[src/rtl/chan_mux_reg.sv]
// chan_mux_reg: registered N-channel selector, fixed or round-robin pick, valid/ready output
module chan_mux_reg #(
  parameter int WIDTH    = 8,
  parameter int CHANNELS = 4,
  parameter int SEL_W    = $clog2(CHANNELS)
) (
  input  logic                      clk,
  input  logic                      rst_n,
  input  logic [CHANNELS*WIDTH-1:0] in_data,
  input  logic [CHANNELS-1:0]       in_valid,
  output logic [CHANNELS-1:0]       in_ready,
  input  logic                      mode,
  input  logic [SEL_W-1:0]          sel,
  output logic [WIDTH-1:0]          out_data,
  output logic [SEL_W-1:0]          out_ch,
  output logic                      out_valid,
  input  logic                      out_ready,
  output logic                      sel_err
);
  localparam int NP = 2 ** SEL_W;
  localparam logic [SEL_W:0] NCH = (SEL_W + 1)'(CHANNELS);
  logic [NP-1:0] v_pad;
  logic [NP*WIDTH-1:0] d_pad;
  logic [WIDTH-1:0] data_q, data_d;
  logic [SEL_W-1:0] ch_q, ch_d, ptr_q, ptr_d, rr_win, cand;
  logic valid_q, valid_d, err_q, err_d;
  logic [SEL_W:0] idx;
  logic rr_hit, sel_ok, cand_ok, load_en, cap;
  // Pad to a power of two so any select value indexes safely
  assign v_pad = NP'(in_valid);
  assign d_pad = (NP * WIDTH)'(in_data);
  // Scan from the far end so the last hit is the one nearest ptr
  always_comb begin
    rr_hit = 1'b0;
    rr_win = '0;
    idx    = '0;
    for (int i = CHANNELS - 1; i >= 0; i--) begin
      idx = {1'b0, ptr_q} + (SEL_W + 1)'(i);
      idx = idx >= NCH ? idx - NCH : idx;
      if (v_pad[idx[SEL_W-1:0]]) begin
        rr_hit = 1'b1;
        rr_win = idx[SEL_W-1:0];
      end
    end
  end
  assign sel_ok   = {1'b0, sel} < NCH;
  assign cand     = mode ? rr_win : sel;
  assign cand_ok  = mode ? rr_hit : sel_ok;
  assign load_en  = !valid_q || out_ready;
  assign in_ready = rst_n && load_en && cand_ok ? CHANNELS'(1) << cand : '0;
  assign cap      = rst_n && load_en && cand_ok && v_pad[cand];
  always_comb begin
    valid_d = cap || (valid_q && !out_ready);
    data_d  = cap ? d_pad[cand*WIDTH +: WIDTH] : data_q;
    ch_d    = cap ? cand : ch_q;
    ptr_d   = cap && mode ? ({1'b0, rr_win} == NCH - 1'b1 ? '0 : rr_win + 1'b1) : ptr_q;
    err_d   = !mode && !sel_ok;
  end
  always_ff @(posedge clk) begin
    if (!rst_n) begin
      valid_q <= 1'b0;
      data_q  <= '0;
      ch_q    <= '0;
      ptr_q   <= '0;
      err_q   <= 1'b0;
    end else begin
      valid_q <= valid_d;
      data_q  <= data_d;
      ch_q    <= ch_d;
      ptr_q   <= ptr_d;
      err_q   <= err_d;
    end
  end
  assign out_data  = data_q;
  assign out_ch    = ch_q;
  assign out_valid = valid_q;
  assign sel_err   = err_q;
endmodule
[config.mk]
export PLATFORM = ihp-sg13g2
export DESIGN_NAME = chan_mux_reg
export DESIGN_NICKNAME = d
export VERILOG_FILES = /design/src/rtl/chan_mux_reg.sv
export SDC_FILE = /design/constraint.sdc
export NUM_CORES = 1
export LEC_CHECK = 0
export CAP_MARGIN = 30
export CORE_MARGIN = 35
export CORE_UTILIZATION = 35
export CTS_CLUSTER_SIZE = 4
export DETAILED_ROUTE_END_ITERATION = 12
export DONT_BUFFER_PORTS = 1
export GPL_TIMING_DRIVEN = 0
export SYNTH_ARGS = -nofsm -noshare
export SYNTH_HDL_FRONTEND = slang
export SYNTH_SLANG_ARGS = --single-unit
[constraint.sdc]
create_clock -name clk -period 1.9 [get_ports clk]
set_input_delay 0 -clock clk [delete_from_list [all_inputs] [get_ports clk]]
set_output_delay 0 -clock clk [all_outputs]
set_load 0.01 [all_outputs]
Yosys cells after proc, flatten, opt, wreduce, memory -nomap -nowiden --
Index checks and enable logic that the tools add are counted.
Storage, ports and cells: register bits 13, input bits 42
Cells by class: add/sub/neg operators 8, $lt $le $gt $ge 9, eq/ne operators 1, shifts and indexed selects 2, multiplexer cells 26, reduce and logical (&&, ||, !) cells 9
Operator list (number):
- variable part select 32 x 6 -> 8 bit | 1
- 2-to-1 mux 2 bit | 10
- < comparator 2 x 3 -> 1 bit, second input constant | 5
- binary-select mux 1 bit (select 2 bit) | 5
- 2-to-1 mux 1 bit | 10
- greater-or-equal comparator 3 bit, second input constant | 3
- subtractor 2 x 1 -> 2 bit, second input constant | 4
- adder 2 x 2 -> 3 bit, second input constant | 2
- logical AND 1 bit | 5
- 2-to-1 mux 4 bit | 1
- left shift 1 x 2 -> 4 bit, first input constant | 1
- adder 2 x 1 -> 3 bit, second input constant | 1
- greater-or-equal comparator 2 x 3 -> 1 bit, second input constant | 1
- adder 2 x 1 -> 2 bit, second input constant | 1
- == test 2 bit, second input constant | 1
- logical NOT 1 bit | 2
- logical OR 1 bit | 2

Logic depth before layout (Yosys ltp) --
word-level depth 14, gate-level depth with buffers 7, gate-level depth less buffers 6

Least setup slack after synthesis --
OpenSTA, ideal clock, no wires.
path type register to register, from register ptr_q[1], to register data_q[0] (netlist: out_data[0]), setup time 0.122 ns, arrival 0.997 ns, data required time 1.778 ns, setup slack 0.780 ns, stages on the path, launching flop included 7, path through dfrbpq_1 > mux2_1 > a221oi_1 > buf_2 > mux2_1 > o21ai_1 > o21ai_1
On the way: longest elaborated chain between the ends 13, elaborated cells between the ends (all ways) 38, those cells by class 7 x add/sub; 4 x order compare; 1 x shift; 24 x mux; 2 x reduce/logical
RTL lines:
- start, declared | line 25 | logic [SEL_W-1:0] ch_q, ch_d, ptr_q, ptr_d, rr_win, cand;
- start signal, assigned | line 70 | ptr_q <= ptr_d;
- branches (longest 13 deep; another with adder 2 x 2 -> 3 bit)
- end signal, assigned | line 68 | data_q <= data_d;
- end, declared | line 24 | logic [WIDTH-1:0] data_q, data_d;
Parallel ways; which one is timed is not known. The select of a mux whose other input is x is not followed. A chain may end at the register's enable or synchronous reset.

Final worst setup path --
from register ptr_q[1], to output port in_ready[0]
On the way: longest elaborated chain between the ends 12, elaborated cells between the ends (all ways) 36, those cells by class 7 x add/sub; 4 x order compare; 1 x shift; 23 x mux; 1 x reduce/logical
RTL lines:
- adder 2 x 2 -> 3 bit | line 38 | idx = {1'b0, ptr_q} + (SEL_W + 1)'(i);
- greater-or-equal comparator 3 bit or subtractor 2 x 1 -> 2 bit (tied branches) | line 39 | idx = idx >= NCH ? idx - NCH : idx;
- 2-to-1 mux 2 bit | line 39
- binary-select mux 1 bit (select 2 bit) | line 40 | if (v_pad[idx[SEL_W-1:0]]) begin
- 2-to-1 mux 1 bit (not written as such) | line 40
- 2-to-1 mux 2 bit or 2-to-1 mux 1 bit (tied branches) (4 in series) | line 40
- 2-to-1 mux 2 bit or 2-to-1 mux 1 bit (tied branches) | line 47, 48
- left shift 1 x 2 -> 4 bit or logical AND 1 bit (tied branches) | line 50 | assign in_ready = rst_n && load_en && cand_ok ? CHANNELS'(1) << cand : '0;
- 2-to-1 mux 4 bit * | line 50
- end, declared | line 11 | output logic [CHANNELS-1:0] in_ready,
Mark *: on every way between the ends. The rest lies on a longest branch, timed or not. The select of a mux whose other input is x is not followed.

==> qor.txt <==
Slew Limit Fails: 0
Relative slew margins: 86.40%
Synth Instances: 144
Max-fanout violation count: 0
Yosys top cell area share: 28.42%
Die area: 0.02250 mm²
Finish-stage setup viols: 0
Peak Freq: 641.7 MHz
Hold_buf cts: 3
Sequential fraction of the synthesis area: 28.42%
Boundary pin count: 58
Initial detailed-routing violation count: 79
Fin Hold WS: 0.04243 ns
GPL Wtd Cong: 0.5656
Final WL: 6727 µm
CTS H-tree depth: 1
Std cell rows: 20
Global-route usage over all layers: 3.910%
Post-synthesis register bit count: 13
Kind of critical path: reg2out
Drt wl/cell: 39.34 µm
# nets final: 214
CTS Sinks: 13
Proportion of layout cells with a drive suffix above 1: 5.848%
RSZ-0062 raised after global routing: false
Die X: 150.0 µm
Post-Synthesis Cell Area: 0.002241 mm²
Setup crit end kind: primary output
Final cell count without fillers: 171
Root Buffer: buf_4
First-pass GRT wire length: 9244 µm
Via/cell ratio: 6.520
Crit start category: register
Latest clock arrival within the worst-skew pair: 0.18 ns
HPWL Detailed: 5820 µm
Synthesis-to-layout area growth: 10.85%
Most common cell after layout, fill and taps aside: nor2_1
GRT overflow: 0
TritonCTS clock tree: built
TNS Setup: 0 ns
Vias in the first global route: 1,119
Skew final: 0.01098 ns
Most frequent cells in the layout: nor2_1 (21), mux2_1 (19), o21ai_1 (17)
Post-CTS setup buffer count: 0
Initial Utilization: 37.20%
Largest net degree at the start of global routing: 9
Post-synth cell types: 27
Initial antenna violation count: 0
Num CTS Buffers: 3
Maxcap violations: 0
Leakage Power: 231.1 nW
Top cells by area, synth: dfrbpq_1 (28%), mux2_1 (15%), mux4_1 (15%)
IO Port Bufs: 0
Max rail drop VDD: 0.001880 V
Hold Crit Class: in2reg
Area leader, netlist: dfrbpq_1
DRC: 0
Final hold vios: 0
Total core area: 0.006024 mm²
Final Cycle Share: 82.02%
Outcome: completed
Post-Syn Area per Cell: 15.56 µm²
Die Height: 150.0 µm
Via Count: 1,115
# diodes: 0
Post-layout min period: 1.558 ns
CTS resizes: 0
Worst EP arrival: 1.56 ns
ANT nets after route: 0
Maximum clock path buffer count: 2
Ys Warns: 1
Worst-Margin Slew: 0.3409 ns
CP required: 1.90 ns
Util after Layout: 41.23%
Crit Path Max Fanout: 8
Clock transition at path regs: 0.05 ns
Dpl cells: 164
Cell Pwr Density: 298.6 mW/mm²
1st-pass router iterations: 4
Tap Count: 0
## registers in the layout, summed over array words and instances, names as in the netlist
| signal | cells |
|---|---|
| out_data | 8 |
| out_valid | 1 |
| ptr_q | 2 |
| out_ch | 2 |
## worst max-delay path, stage by stage (launching register included)
cell and delay (ns):
dfrbpq_1 0.23, nand2_1 0.11, a221oi_1 0.23, or3_1 0.15, buf_2 0.08, buf_1 0.18
nand2_1 0.15, nor3_1 0.25
## path summary, 6_finish.rpt
path,start,endpoint,depth (start not counted),slack (ns)
worst max-delay path,ptr_q[1],in_ready[0],7,0.34
worst min-delay path,mode,ptr_q[0],3,0.04
worst max register to register,ptr_q[1],out_data[7],7,0.37
worst min register to register,out_data[3],out_data[3],2,0.32
## stage by stage
| stage | worst slack [ns] | power [mW] | area, µm² |
|---|---|---|---|
| after floorplan | 0.7802 | 0.5714 | 2328 |
| after global placement | 0.6793 | 0.6037 | 2328 |
| after detailed placement | 0.3833 | 0.6162 | 2386 |
| after CTS | 0.3330 | 0.7474 | 2484 |
| after global routing | 0.2114 | 0.7739 | 2484 |
| final | 0.3417 | 0.7417 | 2484 |
## cell usage after synthesis
| cell type | number |
|---|---|
| and2_1 | 1 |
| mux4_1 | 9 |
| or3_1 | 1 |
| tiehi | 1 |
| o21ai_1 | 17 |
| or2_2 | 1 |
| buf_16 | 1 |
| a21o_1 | 1 |
| nor3_1 | 6 |
| nor2b_1 | 4 |
| xnor2_1 | 1 |
| buf_2 | 3 |
| a21oi_2 | 1 |
| nand3_1 | 2 |
| buf_4 | 1 |
| nand2_1 | 13 |
| a221oi_1 | 2 |
| dfrbpq_1 | 13 |
| inv_1 | 6 |
| mux2_1 | 19 |
| a22oi_1 | 1 |
| tielo | 1 |
| a21oi_1 | 12 |
| nor2_1 | 21 |
| nand2b_1 | 1 |
| nor4_1 | 1 |
| buf_1 | 4 |
## kinds of logic after synthesis
group / count (synthesis) / synth area share (%)
flip-flops: 13 / 28.42
other: 2 / 0.6478
AO/OA/AOI/OAI: 34 / 14.74
multiplexers: 28 / 30.69
XOR/XNOR: 1 / 0.6478
AND/OR/NAND/NOR: 51 / 18.22
buffers and inverters: 15 / 6.640
## cell type report
class / count / area [µm²]
plain buffers: 9 / 116.1
clock buffers: 3 / 43.55
clock inverters: 1 / 5.443
fillers: 387 / 3540
inverters: 6 / 32.66
multi-input cells: 114 / 1441
flip-flops and latches: 13 / 636.9
tie cells: 14 / 101.6
repair buffers: 11 / 107.1
## layer usage
metal / share of wire, % / up-vias / global-route usage, % / wire length, µm
Metal1: - / 576 / - / -
Metal2: 56 / 519 / 10.27 / 3753
Metal3: 43 / 20 / 5.839 / 2867
Metal4: 1.6 / 0 / 0 / 107
Metal5: 0 / - / 0 / 0
## power by group
part / internal [mW] / total, mW / switching (mW)
clock: 0.0601 / 0.128 / 0.0672
sequential: 0.406 / 0.427 / 0.0209
combinational: 0.0982 / 0.188 / 0.0893
Note: power is estimated with default switching activity, not from simulation.
